`src/rtl/hazard_ctrl.sv`:
```
// Pipeline hazard control for the 5-stage RV32 core: load-use bubbles, redirect flushes, dmem wait freeze.
// Optional HAZARD_PERF_EN adds saturating stall/flush/load-use counters (and the CNT_W parameter).
module hazard_ctrl #(
  parameter int MEM_TIMEOUT = 16
`ifdef HAZARD_PERF_EN
  , parameter int CNT_W = 32
`endif
) (
  input  logic       clk_i,
  input  logic       reset_i,
  input  logic [4:0] id_rs1_i,
  input  logic [4:0] id_rs2_i,
  input  logic       id_uses_rs2_i,
  input  logic [4:0] ex_rd_i,
  input  logic       ex_memread_i,
  input  logic       ex_regwrite_i,
  input  logic       ex_redirect_i,
  input  logic       dmem_req_i,
  input  logic       dmem_ack_i,
  output logic       pc_stall_o,
  output logic       if_id_stall_o,
  output logic       if_id_flush_o,
  output logic       id_ex_stall_o,
  output logic       id_ex_flush_o,
  output logic       ex_mem_stall_o,
  output logic       mem_wb_flush_o,
  output logic [1:0] state_o,
  output logic       err_o
`ifdef HAZARD_PERF_EN
  ,
  output logic [CNT_W-1:0] stall_cnt_o,
  output logic [CNT_W-1:0] flush_cnt_o,
  output logic [CNT_W-1:0] lu_cnt_o
`endif
);

  localparam int WC_W = $clog2(MEM_TIMEOUT + 1);
  localparam logic [WC_W-1:0] WC_MAX = WC_W'(MEM_TIMEOUT);
  localparam logic [WC_W-1:0] WC_ONE = WC_W'(1);
  localparam logic [WC_W-1:0] WC_ZERO = WC_W'(0);

  localparam logic [1:0] ST_RUN  = 2'd0;
  localparam logic [1:0] ST_WAIT = 2'd1;
  localparam logic [1:0] ST_ERR  = 2'd2;

  logic [1:0]      state_r, state_nx_s;
  logic [WC_W-1:0] wait_cnt_r, wait_cnt_nx_s;
  logic            err_r, err_nx_s;
  logic            load_use_s, freeze_s, run_rules_s;
  logic            redirect_act_s, lu_act_s;

  assign load_use_s = ex_memread_i & ex_regwrite_i & (ex_rd_i != 5'd0) &
                      ((ex_rd_i == id_rs1_i) | (id_uses_rs2_i & (ex_rd_i == id_rs2_i)));

  // Next-state logic; run_rules_s marks cycles where redirect/load-use may act.
  always_comb begin
    state_nx_s    = state_r;
    wait_cnt_nx_s = wait_cnt_r;
    err_nx_s      = err_r;
    freeze_s      = 1'b0;
    run_rules_s   = 1'b0;
    case (state_r)
      ST_RUN: begin
        if (dmem_req_i & ~dmem_ack_i) begin
          freeze_s      = 1'b1;
          state_nx_s    = ST_WAIT;
          wait_cnt_nx_s = WC_ONE;
        end else begin
          run_rules_s   = 1'b1;
        end
      end
      ST_WAIT: begin
        if (dmem_ack_i) begin
          run_rules_s   = 1'b1;
          state_nx_s    = ST_RUN;
          wait_cnt_nx_s = WC_ZERO;
        end else if (wait_cnt_r == WC_MAX) begin
          freeze_s      = 1'b1;
          state_nx_s    = ST_ERR;
          err_nx_s      = 1'b1;
        end else begin
          freeze_s      = 1'b1;
          wait_cnt_nx_s = wait_cnt_r + WC_ONE;
        end
      end
      ST_ERR: begin
        freeze_s = 1'b1;
      end
      default: begin
        // Corrupted state encoding is treated as a fatal fault.
        freeze_s   = 1'b1;
        state_nx_s = ST_ERR;
        err_nx_s   = 1'b1;
      end
    endcase
  end

  assign redirect_act_s = run_rules_s & ex_redirect_i;
  assign lu_act_s       = run_rules_s & ~ex_redirect_i & load_use_s;

  // Outputs are gated by reset so they drop the instant reset_i falls.
  assign pc_stall_o     = reset_i & (freeze_s | lu_act_s);
  assign if_id_stall_o  = reset_i & (freeze_s | lu_act_s);
  assign if_id_flush_o  = reset_i & redirect_act_s;
  assign id_ex_stall_o  = reset_i & freeze_s;
  assign id_ex_flush_o  = reset_i & (redirect_act_s | lu_act_s);
  assign ex_mem_stall_o = reset_i & freeze_s;
  assign mem_wb_flush_o = reset_i & freeze_s;
  assign state_o        = reset_i ? state_r : ST_RUN;
  assign err_o          = reset_i & err_r;

  // FSM, wait counter and sticky error.
  always_ff @(posedge clk_i or negedge reset_i) begin
    if (!reset_i) begin
      state_r    <= ST_RUN;
      wait_cnt_r <= WC_ZERO;
      err_r      <= 1'b0;
    end else begin
      state_r    <= state_nx_s;
      wait_cnt_r <= wait_cnt_nx_s;
      err_r      <= err_nx_s;
    end
  end

`ifdef HAZARD_PERF_EN
  logic [CNT_W-1:0] stall_cnt_r, flush_cnt_r, lu_cnt_r;
  logic             cnt_en_s;

  function automatic logic [CNT_W-1:0] sat_inc(input logic [CNT_W-1:0] v, input logic en);
    if (en && (v != {CNT_W{1'b1}})) begin
      return v + {{(CNT_W-1){1'b0}}, 1'b1};
    end else begin
      return v;
    end
  endfunction

  assign cnt_en_s = (state_r != ST_ERR);

  // Saturating performance counters, frozen while in ERR.
  always_ff @(posedge clk_i or negedge reset_i) begin
    if (!reset_i) begin
      stall_cnt_r <= {CNT_W{1'b0}};
      flush_cnt_r <= {CNT_W{1'b0}};
      lu_cnt_r    <= {CNT_W{1'b0}};
    end else begin
      stall_cnt_r <= sat_inc(stall_cnt_r, cnt_en_s & pc_stall_o);
      flush_cnt_r <= sat_inc(flush_cnt_r, cnt_en_s & if_id_flush_o);
      lu_cnt_r    <= sat_inc(lu_cnt_r, cnt_en_s & lu_act_s);
    end
  end

  assign stall_cnt_o = stall_cnt_r;
  assign flush_cnt_o = flush_cnt_r;
  assign lu_cnt_o    = lu_cnt_r;
`endif

endmodule

```
`config.mk`:
```
export PLATFORM = ihp-sg13g2
export DESIGN_NAME = hazard_ctrl
export DESIGN_NICKNAME = d
export VERILOG_FILES = /design/src/rtl/hazard_ctrl.sv
export SDC_FILE = /design/constraint.sdc
export NUM_CORES = 1
export LEC_CHECK = 0
export BUFFER_PORTS_ARGS = -buffer_cell sg13g2_buf_2
export CORE_AREA = 30 30 93 96
export CTS_CLUSTER_DIAMETER = 80
export DETAILED_ROUTE_END_ITERATION = 8
export DIE_AREA = 0 0 123 126
export PLACE_DENSITY = 0.59
export SLEW_MARGIN = 20
export SYNTH_ARGS = -nofsm -noshare
export SYNTH_HDL_FRONTEND = slang
export SYNTH_SLANG_ARGS = --single-unit
```
`constraint.sdc`:
```
create_clock -name clk_i -period 2.7 [get_ports clk_i]
set_clock_uncertainty 0.2 [all_clocks]
set_input_delay 0.27 -clock clk_i [delete_from_list [all_inputs] [get_ports clk_i]]
set_output_delay 0.27 -clock clk_i [all_outputs]
set_load 0.03 [all_outputs]
```
* Yosys cells after proc, flatten, opt, wreduce, memory -nomap -nowiden
Index checks and enable logic that the tools add are counted.
** Storage, ports and cells
- Bits in registers :: 8
- Input port bits :: 23
- Output and inout port bits :: 10
- Logic and storage cells :: 59
** Operators by class
- $add $sub $neg :: 1
- Equality and inequality tests :: 10
- Multiplexer cells :: 18
- Bitwise gates (word level) :: 20
- Reduce and logical (&&, ||, !) cells :: 7
** Operator list (number)
- $mux W5 :: 3
- $and A1 B1 Y1 :: 13
- $eq A5 B5 Y1 :: 2
- $pmux W5 S2 :: 1
- $reduce_and A3 Y1 :: 3
- $mux W2 :: 4
- $mux W1 :: 6
- $ne A2 B2 Y1 const B :: 3
- $ne A3 B3 Y1 const B :: 2
- $pmux W1 S2 :: 3
- $pmux W2 S3 :: 1
- $add A5 B1 Y5 const B :: 1
- $eq A5 B5 Y1 const B :: 1
- $reduce_bool A5 Y1 :: 1
- $not A1 Y1 :: 4
- $or A1 B1 Y1 :: 3
- $eq A2 B1 Y1 const B :: 1
- $eq A2 B2 Y1 const B :: 1
- $logic_not A2 Y1 :: 1
- $reduce_bool A2 Y1 :: 1
- $reduce_or A2 Y1 :: 1

* Depth between registers and ports, before layout
Gate-level depths: netlist of the first run.
- Depth in word-level cells :: 8
- Depth in mapped cells :: 5
- Depth with buffers taken out :: 4

* Worst setup path before layout of the first run
OpenSTA, ideal clock, no wires.
- Path type :: in2out
- Start :: input port ex_rd_i[4]
- End :: output port pc_stall_o
- Arrival :: 1126 ps
- Required time :: 2230 ps
- Setup slack :: 1104 ps
- Cell stages on the path :: 5
- Path buffers :: 1
- Cell sequence :: xor2_1 nor4_1 a22oi_1 o21ai_1 buf_1
** Between the ends
- Longest elaborated chain between the ends :: 7
- Elaborated cells between the ends (all ways) :: 10
- Those cells by class :: eq/ne: 2; bitwise: 7; reduce/logical: 1
** Ends and longest elaborated chain
- start, declared :: line 14 : input logic [4:0] ex_rd_i,
- $eq A5 B5 Y1 :: line 53 : ((ex_rd_i == id_rs1_i) | (id_uses_rs2_i & (ex_rd_i == id_rs2_i)));
- $and A1 B1 Y1 :: line 53
- $or A1 B1 Y1 :: line 53
- $and A1 B1 Y1 * :: line 52 : assign load_use_s = ex_memread_i & ex_regwrite_i & (ex_rd_i != 5'd0) &
- $and A1 B1 Y1 * :: line 99 : assign lu_act_s = run_rules_s & ~ex_redirect_i & load_use_s;
- $or A1 B1 Y1 *
- $and A1 B1 Y1 *
- end, declared :: line 20 : output logic pc_stall_o,
Mark *: on every way between the ends. The rest lies on a longest branch, timed or not.

* Final worst setup path of the first run
- Start :: input port ex_rd_i[4]
- End :: output port pc_stall_o
** Between the ends
- Longest elaborated chain between the ends :: 7
- Elaborated cells between the ends (all ways) :: 10
- Those cells by class :: eq/ne: 2; bitwise: 7; reduce/logical: 1
** Ends and longest elaborated chain
- $eq A5 B5 Y1 :: line 53
- $and A1 B1 Y1 :: line 53
- $or A1 B1 Y1 :: line 53
- $and A1 B1 Y1 * :: line 52
- $and A1 B1 Y1 * :: line 99
- $or A1 B1 Y1 * :: line 102 : assign pc_stall_o = reset_i & (freeze_s | lu_act_s);
- $and A1 B1 Y1 * :: line 102
Marked as above.

==> impl_results.md, run 1 <==
- Critical-path maximum fanout: 3
- Final #Nets: 142
- Count of fill cells added during filler insertion: 272
- Period utilization: 55.1%
- Fraction of final layout cells sized beyond drive strength 1: 32.5%
- Share of total power consumed by net switching: 23.3%
- Hold-fix buffer count after cts: 0
- Setup violations, final: 0
- Number of tapcells: 0
- Hold Vio Cnt, Final: 0
- Via/cell ratio: 5.74
- Power density over cell area: 198 nW/µm²
- Switching component of the power: 66.4 µW
- Placed standard-cell area: 1420 µm²
- Run status: completed
- Routed Metal3 length: 1.81 mm
- Post-CTS Resized: 0
- First-iteration detailed-routing DRC count: 30
- Number of buffers inserted during clock tree synthesis: 3
- Number of buffers added on ports: 32
- Initial core utilization: 28.5%
- Number of maximum-capacitance violations: 0
- Minimum clock period after layout: 1.49 ns
- Final weighted congestion of routability-driven global placement: 0.577
- Max-fanout violation count: 0
- Part of the power in registers: 60.6%
- CP Capture Type: output pin
- CP startpoint kind: input pin
- Mean post-synth cell area: 13.6 µm²
- TritonCTS Sinks: 8
- Footprint of the flip-flops and latches: 392 µm²
- Global route overflow: 0
- Setup TNS: 0 ns
- Minimum setup slack after placement: 1.22 ns
- Data arrival time of the worst path: 1.02 ns
- Post-synthesis net count: 107
- Pin count of the biggest net entering global routing: 9
- Final antenna-violating net count: 0
- TritonCTS clock tree: built
- Routed wire length: 3.06 mm
- Leak: 166 nW
- Clock power frac: 16.9%
- DRC violations left: 0
- Area enclosed by the die boundary: 15500 µm²
- Number of cells produced by synthesis: 84
- Unrepaired setup endpoints after global routing: no
- Synth warn: 1
- Vias after detailed routing: 672
- Placed wire-length estimate: 2.68 mm
- Final hold slack: 0.0908 ns
- Die Y-Extent: 126 µm
- Post-Syn Area: 1140 µm²
- Relative max-transition margin: 89.0%
- Global-route wire length before repair: 4.44 mm
- WS Path Type: input pin to output pin
- Source-to-sink clock delay at the later pin of the worst-skew pair: 0.16 ns
- Core Area: 4010 µm²
- Number of distinct library cell variants in the gate-level netlist after synthesis: 25
- Dominant cell type by area after synthesis: sg13g2_dfrbpq_1
- Smallest setup slack after layout: 1.21 ns
- Routed wire length on Metal4: 20 µm
- Diodes inserted: 0
- Routed Metal2 length: 1.23 mm
- H-tree depth reported by CTS: 1
- Final Instance Area: 1440 µm²
- Clock buffer depth: 2
- CP Data Required Time: 2.23 ns
- GRT Overall Usage: 2.63%
- Post-synthesis sequential area ratio: 34.3%
- Die X-Extent: 123 µm
- Detailed-routing iteration count for the pre-antenna-repair pass: 4
- Area share of the largest cell type after synthesis: 34.3%
- Via count of the first global-routing pass: 692
- Multi-input gate area: 689 µm²
- Buffer type at the clock tree root: sg13g2_buf_2
- Internal: 219 µW
- Max Slew Vio Count: 0
- Clock-pin slew on the worst setup and hold paths: 0.04 ns
- Highest routing layer actually used: Metal4
- Num rows: 17
- Area added between synthesis and finish: 26.5%
- Fraction of power consumed by combinational cells: 22.5%
- Flip-flop and latch count after synthesis: 8
- Average wire length per cell after detail routing: 26.1 µm
- Max VDD drop: 0.000576 V
- Worst hold path class: flop to flop
- Count of buffers added by post-CTS timing repair for setup: 0
- Actual transition at the worst max-transition pin: 0.275 ns
- Antenna violations before repair: 0
- Most area-consuming cells after synthesis: sg13g2_dfrbpq_1 34%, sg13g2_xor2_1 13%, sg13g2_o21ai_1 6.4%, sg13g2_nand2b_1 4.8%, sg13g2_nor3_1 4.8%
- IO Pins: 33
- F_max: 0.672 GHz
layout make-up:
cell class              instances  area share, %
clock buffers                   3           1.88
inverters                       7           2.64
multi-input cells              66           47.7
flip-flops and latches          8           27.1
repair buffers                 33           20.6
state kept, by name (all words and copies together), names as in the netlist:
signal,count
err_r,1
wait_cnt_r,5
state_r,2
kinds of logic (layout without fill, tap and decap cells):
group	Yosys count	in the layout	share of synthesized area (%)
AND/OR/NAND/NOR	41	41	34.8
XOR/XNOR	11	11	14.0
AO/OA/AOI/OAI	14	14	11.6
flip-flops	8	8	34.3
buffers and inverters	10	43	5.25
stage by stage:
step                      std cells  utilization [%]  total power, mW
after floorplan                  84                -            0.212
after global placement          114             35.3            0.237
after detailed placement        114             35.3            0.239
after CTS                       117             36.0            0.287
after global routing            117             36.0            0.297
final                           117             36.0            0.285
power groups by stage:
stage               Combinational (mW)  Clock [mW]  Sequential [mW]
floorplan                       0.0379           0            0.174
global placement                0.0626           0            0.175
detailed placement              0.0644           0            0.175
CTS                             0.0645      0.0494            0.173
global route                    0.0690      0.0549            0.173
finish                          0.0641      0.0483            0.173
final timing paths:
| path | to | slack (ns) | startpoint | depth (start not counted) |
|---|---|---|---|---|
| max in group asynchronous | state_r[0] | 1.92 | reset_i | 2 |
| min in group asynchronous | wait_cnt_r[2] | 0.14 | reset_i | 1 |
| setup / recovery | pc_stall_o | 1.21 | ex_rd_i[4] | 6 |
| hold / removal | err_r | 0.09 | err_r | 1 |
| hold reg to reg | err_r | 0.09 | err_r | 1 |
| setup reg to reg | wait_cnt_r[1] | 1.47 | wait_cnt_r[1] | 4 |
synthesized netlist by cell type:
master and number:
sg13g2_nand2_1 3, sg13g2_o21ai_1 8, sg13g2_xor2_1 10, sg13g2_nor3_1 6
sg13g2_nand3b_1 1, sg13g2_and2_1 5, sg13g2_nand2b_1 6, sg13g2_or2_1 2
sg13g2_buf_1 3, sg13g2_inv_1 7, sg13g2_nor4_2 1, sg13g2_nand3_1 5
sg13g2_nor2b_1 2, sg13g2_nor4_1 2, sg13g2_or2_2 1, sg13g2_and3_1 1
sg13g2_or3_1 1, sg13g2_nor2_1 3, sg13g2_nand4_1 1, sg13g2_dfrbpq_1 8
sg13g2_a21oi_1 4, sg13g2_xnor2_1 1, sg13g2_nand2b_2 1, sg13g2_a21o_1 1
sg13g2_a22oi_1 1
placed cells by master (no fill, tap or decap), types with 3 or more instances in the layout:
master and count:
sg13g2_and2_1 5, sg13g2_nor2_1 3, sg13g2_buf_2 35, sg13g2_o21ai_1 8
sg13g2_dfrbpq_1 8, sg13g2_nand3_1 5, sg13g2_nor3_1 6, sg13g2_inv_1 7
sg13g2_nand2b_1 6, sg13g2_xor2_1 10, sg13g2_a21oi_1 4, sg13g2_nand2_1 3
critical path, stage by stage:
cell and delay, ns:
sg13g2_buf_2 0.07, sg13g2_xor2_1 0.10, sg13g2_nor4_1 0.17, sg13g2_a22oi_1 0.11, sg13g2_o21ai_1 0.13, sg13g2_buf_2 0.15
layer usage:
metal	GRT usage, %	vias to the layer above
Metal1	-	354
Metal2	4.81	308
Metal3	5.56	10
Metal4	0	0
Metal5	0	-
(Power assumes the default switching activity.)
==> run 2: changes to the inputs <==
Settings changed: PLACE_DENSITY 0.59 to 0.61.
Clock period 2.7 ns to 1.25 ns, I/O delays scaled along.
==> run 2 against run 1 <==
  * Register-to-register slack got worse by 1.4 ns
  * Worst hold slack got worse by 0.045 ns
  * Flip-flop and latch count did not move
  * Total power rose by 120%
  * Critical endpoint is now id_ex_flush_o
==> impl_results.md, run 2 (synthesis results as in run 1) <==
- Run status: completed
- Num rows: 17
- Number of maximum-capacitance violations: 0
- Core Area: 4010 µm²
- End of the worst register-to-register path: wait_cnt_r[3]
- Actual transition at the worst max-transition pin: 0.212 ns
- Setup TNS: 0 ns
- Setup violations, final: 0
- Global-route wire length before repair: 4.69 mm
- CP Data Required Time: 0.93 ns
- Number of cells traversed by the worst register-to-register path: 6
- DRC violations left: 0
- Worst Min Path Start: dmem_ack_i
- Number of standard cells in the layout, taps in and fillers out: 125
- Data arrival time of the worst path: 0.91 ns
- Leak: 160 nW
- Final Instance Area: 1530 µm²
- Period utilization: 98.6%
- Most common cell after layout, fill and taps aside: sg13g2_buf_2
- Hold Vio Cnt, Final: 0
- Setup crit start: state_r[0]
- Unrepaired setup endpoints after global routing: yes
- Max-fanout violation count: 0
- Final antenna-violating net count: 0
- Commonest non-fill, non-tap cells in the layout: 35 x sg13g2_buf_2, 10 x sg13g2_xor2_1, 8 x sg13g2_o21ai_1, 8 x sg13g2_buf_1
- Diodes inserted: 0
- TritonCTS Sinks: 8
- F_max: 0.811 GHz
- First-iteration detailed-routing DRC count: 31
- TritonCTS clock tree: built
- Area added between synthesis and finish: 34.0%
- Worst reg2reg startpoint: state_r[0]
- Max Slew Vio Count: 0
- Source-to-sink clock delay at the later pin of the worst-skew pair: 0.15 ns
- Minimum clock period after layout: 1.23 ns
- Die X-Extent: 123 µm
- Layout Utilization: 38.1%
- Power density over cell area: 409 nW/µm²
- Global route overflow: 0
- Count of fill cells added during filler insertion: 278
- Antenna violations before repair: 0
- Placed standard-cell area: 1450 µm²
- Relative max-transition margin: 91.5%
- Number of buffers added on ports: 32
- Hold Path Stages: 4
- Number of buffers inserted during clock tree synthesis: 3
- Final hold slack: 0.0461 ns
- CP startpoint kind: flop
- IO Pins: 33
- Number of flip-flops under the largest register name: 5
- Worst reg-to-reg setup slack: 0.07 ns
- Area enclosed by the die boundary: 15500 µm²
- Max VDD drop: 0.00504 V
- Critical-path maximum fanout: 3
- Register bank with the most flops: wait_cnt_r
- Fraction of final layout cells sized beyond drive strength 1: 32.8%
- CP Capture Type: output pin
- Detailed-routing iteration count for the pre-antenna-repair pass: 4
- Final weighted congestion of routability-driven global placement: 0.570
- Buffer type at the clock tree root: sg13g2_buf_2
- H-tree depth reported by CTS: 1
- Routed wire length: 3.13 mm
- Via count of the first global-routing pass: 718
- Pin count of the biggest net entering global routing: 7
- Number of tapcells: 0
- Clock buffer depth: 2
- Largest registers in the final layout: wait_cnt_r (5), state_r (2), err_r (1)
- Clock-pin slew on the worst setup and hold paths: 0.05 ns
- Final #Nets: 150
- Average wire length per cell after detail routing: 25.1 µm
- Worst hold path class: input pin to flop
- Vias after detailed routing: 659
- WHS Endpoint: wait_cnt_r[3]
- WS Path Type: flop to output pin
- Die Y-Extent: 126 µm
- DP Cell Count: 119
- Placed wire-length estimate: 2.68 mm
- GRT Overall Usage: 2.80%
- Initial core utilization: 28.5%
- Via/cell ratio: 5.27
==> run 2: worst max path at each step <==
stage / slack (ns) / depth (start not counted) / endpoint
finish: 0.02 / 5 / id_ex_flush_o
global route: -0.07 / 5 / id_ex_flush_o
CTS: -0.0001 / 5 / id_ex_flush_o
detailed placement: 0.06 / 6 / pc_stall_o
global placement: 0.07 / 6 / if_id_stall_o
floorplan: -0.04 / 5 / pc_stall_o
==> run 2: worst max-delay path: stages (launching register included) <==
cell and delay (ns):
sg13g2_dfrbpq_2 0.19, sg13g2_or2_1 0.12, sg13g2_a21oi_2 0.09, sg13g2_nand4_1 0.11
sg13g2_o21ai_1 0.11, sg13g2_buf_2 0.14
==> run 2: cell type report <==
class / count / area, µm² / share of cell area (%)
clock buffers: 3 / 27.2 / 1.78
inverters: 7 / 38.1 / 2.49
multi-input cells: 66 / 706 / 46.1
flip-flops and latches: 8 / 394 / 25.7
repair buffers: 41 / 365 / 23.8
==> run 2: timing repair <==
item                       4_1_cts  5_1_grt
resized for setup                2        1
setup endpoints to repair        7        3
setup buffers                    2        0
hold buffers                     1        0
pin swaps                        3        3
hold endpoints to repair         3        0
==> run 2: metal layers <==
layer	global-route usage [%]	wire length, µm
Metal3	5.70	1770
Metal4	0	44
Metal2	5.41	1320
Metal5	0	0
==> run 2: metrics by stage <==
stage          power, mW  setup WS, ns
5_1_grt            0.658       -0.0725
2_1_floorplan      0.458       -0.0433
3_5_place_dp       0.523        0.0616
6_report           0.625        0.0171
3_3_place_gp       0.520        0.0734
4_1_cts            0.630     -0.000139
==> run 2: report_power, final <==
part | total (mW) | internal [mW] | switching [mW]
sequential | 0.368 | 0.362 | 0.00670
clock | 0.100 | 0.0474 | 0.0529
combinational | 0.156 | 0.0717 | 0.0846
==> run 3: changes to the inputs <==
Settings changed: CORE_AREA 30 30 93 96 to unset, CORE_MARGIN set to 30, CORE_UTILIZATION set to 26, DIE_AREA 0 0 123 126 to unset, PLACE_DENSITY 0.61 to 0.56.
==> run 3 against run 2 <==
  * Worst hold slack better by 0.0074 ns
  * Critical path type unchanged
  * Routed wire length is 5.5% higher
  * Design area rose by 1.7%
  * Total power is 1.4% higher
  * Via count decreased by 0.15%
  * Flip-flop and latch count is the same
  * Die area grew 2.8%
  * Combinational power up 4%
  * Sequential power hardly changed
==> impl_results.md, run 3 (synthesis results as in run 1) <==
- Run status: completed
- CP Capture Type: output pin
- Clock buffer depth: 2
- IO Pins: 33
- Max Slew Vio Count: 0
- Critical-path cell list: or2_1, a21oi_2, nand4_1, o21ai_1, buf_2
- Detailed-routing iteration count for the pre-antenna-repair pass: 3
- Leak: 174 nW
- Max VDD drop: 0.00169 V
- Antenna violations before repair: 0
- Clock-pin slew on the worst setup and hold paths: 0.05 ns
- Relative max-transition margin: 90.4%
- WS Path Type: flop to output pin
- Die Y-Extent: 126 µm
- Most common cell after layout, fill and taps aside: sg13g2_buf_2
- Worst reg2reg startpoint: state_r[0]
- Number of maximum-capacitance violations: 0
- Top cell family by delay on the critical path: simple AND/OR/NAND/NOR gates
- Critical-path maximum fanout: 3
- Number of buffers inserted during clock tree synthesis: 3
- TritonCTS Sinks: 8
- Part of the power in registers: 58.0%
- Via/cell ratio: 5.31
- Unrepaired setup endpoints after global routing: yes
- WHS Endpoint: wait_cnt_r[3]
- Placed wire-length estimate: 2.82 mm
- Average wire length per cell after detail routing: 26.7 µm
- Core Area: 4230 µm²
- Share of total power consumed by net switching: 23.6%
- Hold Vio Cnt, Final: 0
- Actual transition at the worst max-transition pin: 0.240 ns
- CP Data Required Time: 0.93 ns
- Number of flip-flops under the largest register name: 5
- Register bank with the most flops: wait_cnt_r
- Total stage count of the critical path: 5
- Buffer type at the clock tree root: sg13g2_buf_2
- Largest registers in the final layout: wait_cnt_r (5), state_r (2), err_r (1)
- Cell with the biggest individual delay on the critical path: sg13g2_dfrbpq_2
- Number of cells traversed by the worst register-to-register path: 6
- Num rows: 17
- Source-to-sink clock delay at the later pin of the worst-skew pair: 0.15 ns
- Hold-fix buffer count after cts: 0
- Highest cell delay on the worst timing path: 0.19 ns
- Global-route wire length before repair: 4.84 mm
- Hold Path Stages: 4
- Critical path buffer and inverter count: 1
- Clock power frac: 16.2%
- Final Instance Area: 1550 µm²
- Internal: 484 µW
- Max-fanout violation count: 0
- Final antenna-violating net count: 0
- Global route overflow: 0
- DRC violations left: 0
- Worst reg-to-reg setup slack: 0.12 ns
- Number of tapcells: 0
- Vias after detailed routing: 658
- Worst hold path class: input pin to flop
- Fraction of final layout cells sized beyond drive strength 1: 34.7%
- Period utilization: 99.2%
- Final #Nets: 149
- Commonest non-fill, non-tap cells in the layout: 33 x sg13g2_buf_2, 10 x sg13g2_xor2_1, 8 x sg13g2_o21ai_1, 8 x sg13g2_buf_1
- Initial core utilization: 27.0%
- First-iteration detailed-routing DRC count: 30
- End of the worst register-to-register path: wait_cnt_r[2]
- Layout Utilization: 36.8%
- Count of fill cells added during filler insertion: 287
- Die X-Extent: 126 µm
- Minimum clock period after layout: 1.24 ns
- Power density over cell area: 408 nW/µm²
- Area enclosed by the die boundary: 15900 µm²
- TritonCTS clock tree: built
- Worst Min Path Start: dmem_ack_i
- GRT Overall Usage: 2.87%
- Via count of the first global-routing pass: 707
- Diodes inserted: 0
- Number of buffers added on ports: 32
- Placed standard-cell area: 1460 µm²
- Data arrival time of the worst path: 0.91 ns
- H-tree depth reported by CTS: 1
- Routed wire length: 3.31 mm
- F_max: 0.807 GHz
- CP startpoint kind: flop
- Switching component of the power: 149 µW
- Fraction of power consumed by combinational cells: 25.8%
- Final weighted congestion of routability-driven global placement: 0.562
- Setup violations, final: 0
- Pin count of the biggest net entering global routing: 8
- Area added between synthesis and finish: 36.2%
[run 3: cell types whose count changed in the layout (fill, tap and decap cells not counted), sizes merged]
| cell | before | now |
|---|---|---|
| dlygate4sd3 | 1 | 0 |
[run 3: what timing repair did]
item	4_1_cts	5_1_grt
setup buffers	1	0
resized for setup	2	5
pin swaps	2	7
setup endpoints to repair	7	5
endpoints found under the hold margin	0	0
[run 3: power by group through the flow]
stage	registers [mW]	logic [mW]	clock network, mW
floorplan	0.375	0.0824	0
global placement	0.373	0.148	0
detailed placement	0.372	0.153	0
CTS	0.367	0.155	0.108
global route	0.368	0.178	0.121
finish	0.368	0.163	0.103
[run 3: final cells by class]
class	instances	area (µm²)	area share, %
Clock buffer	3	27.2	1.75
Timing Repair Buffer	40	377	24.3
Multi-Input combinational cell	66	719	46.2
Inverter	7	38.1	2.45
Sequential cell	8	394	25.3
[run 3: worst max path at each step]
stage,slack [ns],end,startpoint
2_1_floorplan,-0.04,pc_stall_o,ex_rd_i[4]
5_1_grt,-0.08,id_ex_flush_o,state_r[0]
3_3_place_gp,0.07,pc_stall_o,ex_rd_i[4]
6_report,0.01,id_ex_flush_o,state_r[0]
4_1_cts,0.005,id_ex_flush_o,state_r[0]
3_5_place_dp,0.05,if_id_stall_o,ex_rd_i[4]
[run 3: layer usage]
layer	up-vias	wire, µm	part of all wire [%]	GRT usage [%]
Metal1	369	-	-	-
Metal2	281	1350	41	5.49
Metal3	8	1890	57	5.88
Metal4	0	62	1.9	0
Metal5	-	0	0	0
[run 3: metrics by stage]
step / hold slack (ns) / setup TNS (ns) / worst slack [ns] / std cells / total power, mW
after global placement: 0.0730 / 0 / 0.0723 / 120 / 0.521
after floorplan: 0.0220 / -0.0433 / -0.0433 / 84 / 0.458
after detailed placement: 0.0744 / 0 / 0.0452 / 120 / 0.525
after global routing: 0.0499 / -0.0775 / -0.0768 / 124 / 0.667
after CTS: 0.0422 / 0 / 0.00518 / 124 / 0.631
final: 0.0535 / 0 / 0.0102 / 124 / 0.634
[run 3: worst min-delay path, delay by kind of cell]
kind	cells	cell delay, ns
AOI/OAI and AO/OA	1	0.04
buffers and inverters	1	0.09
and+or+nand+nor	2	0.12
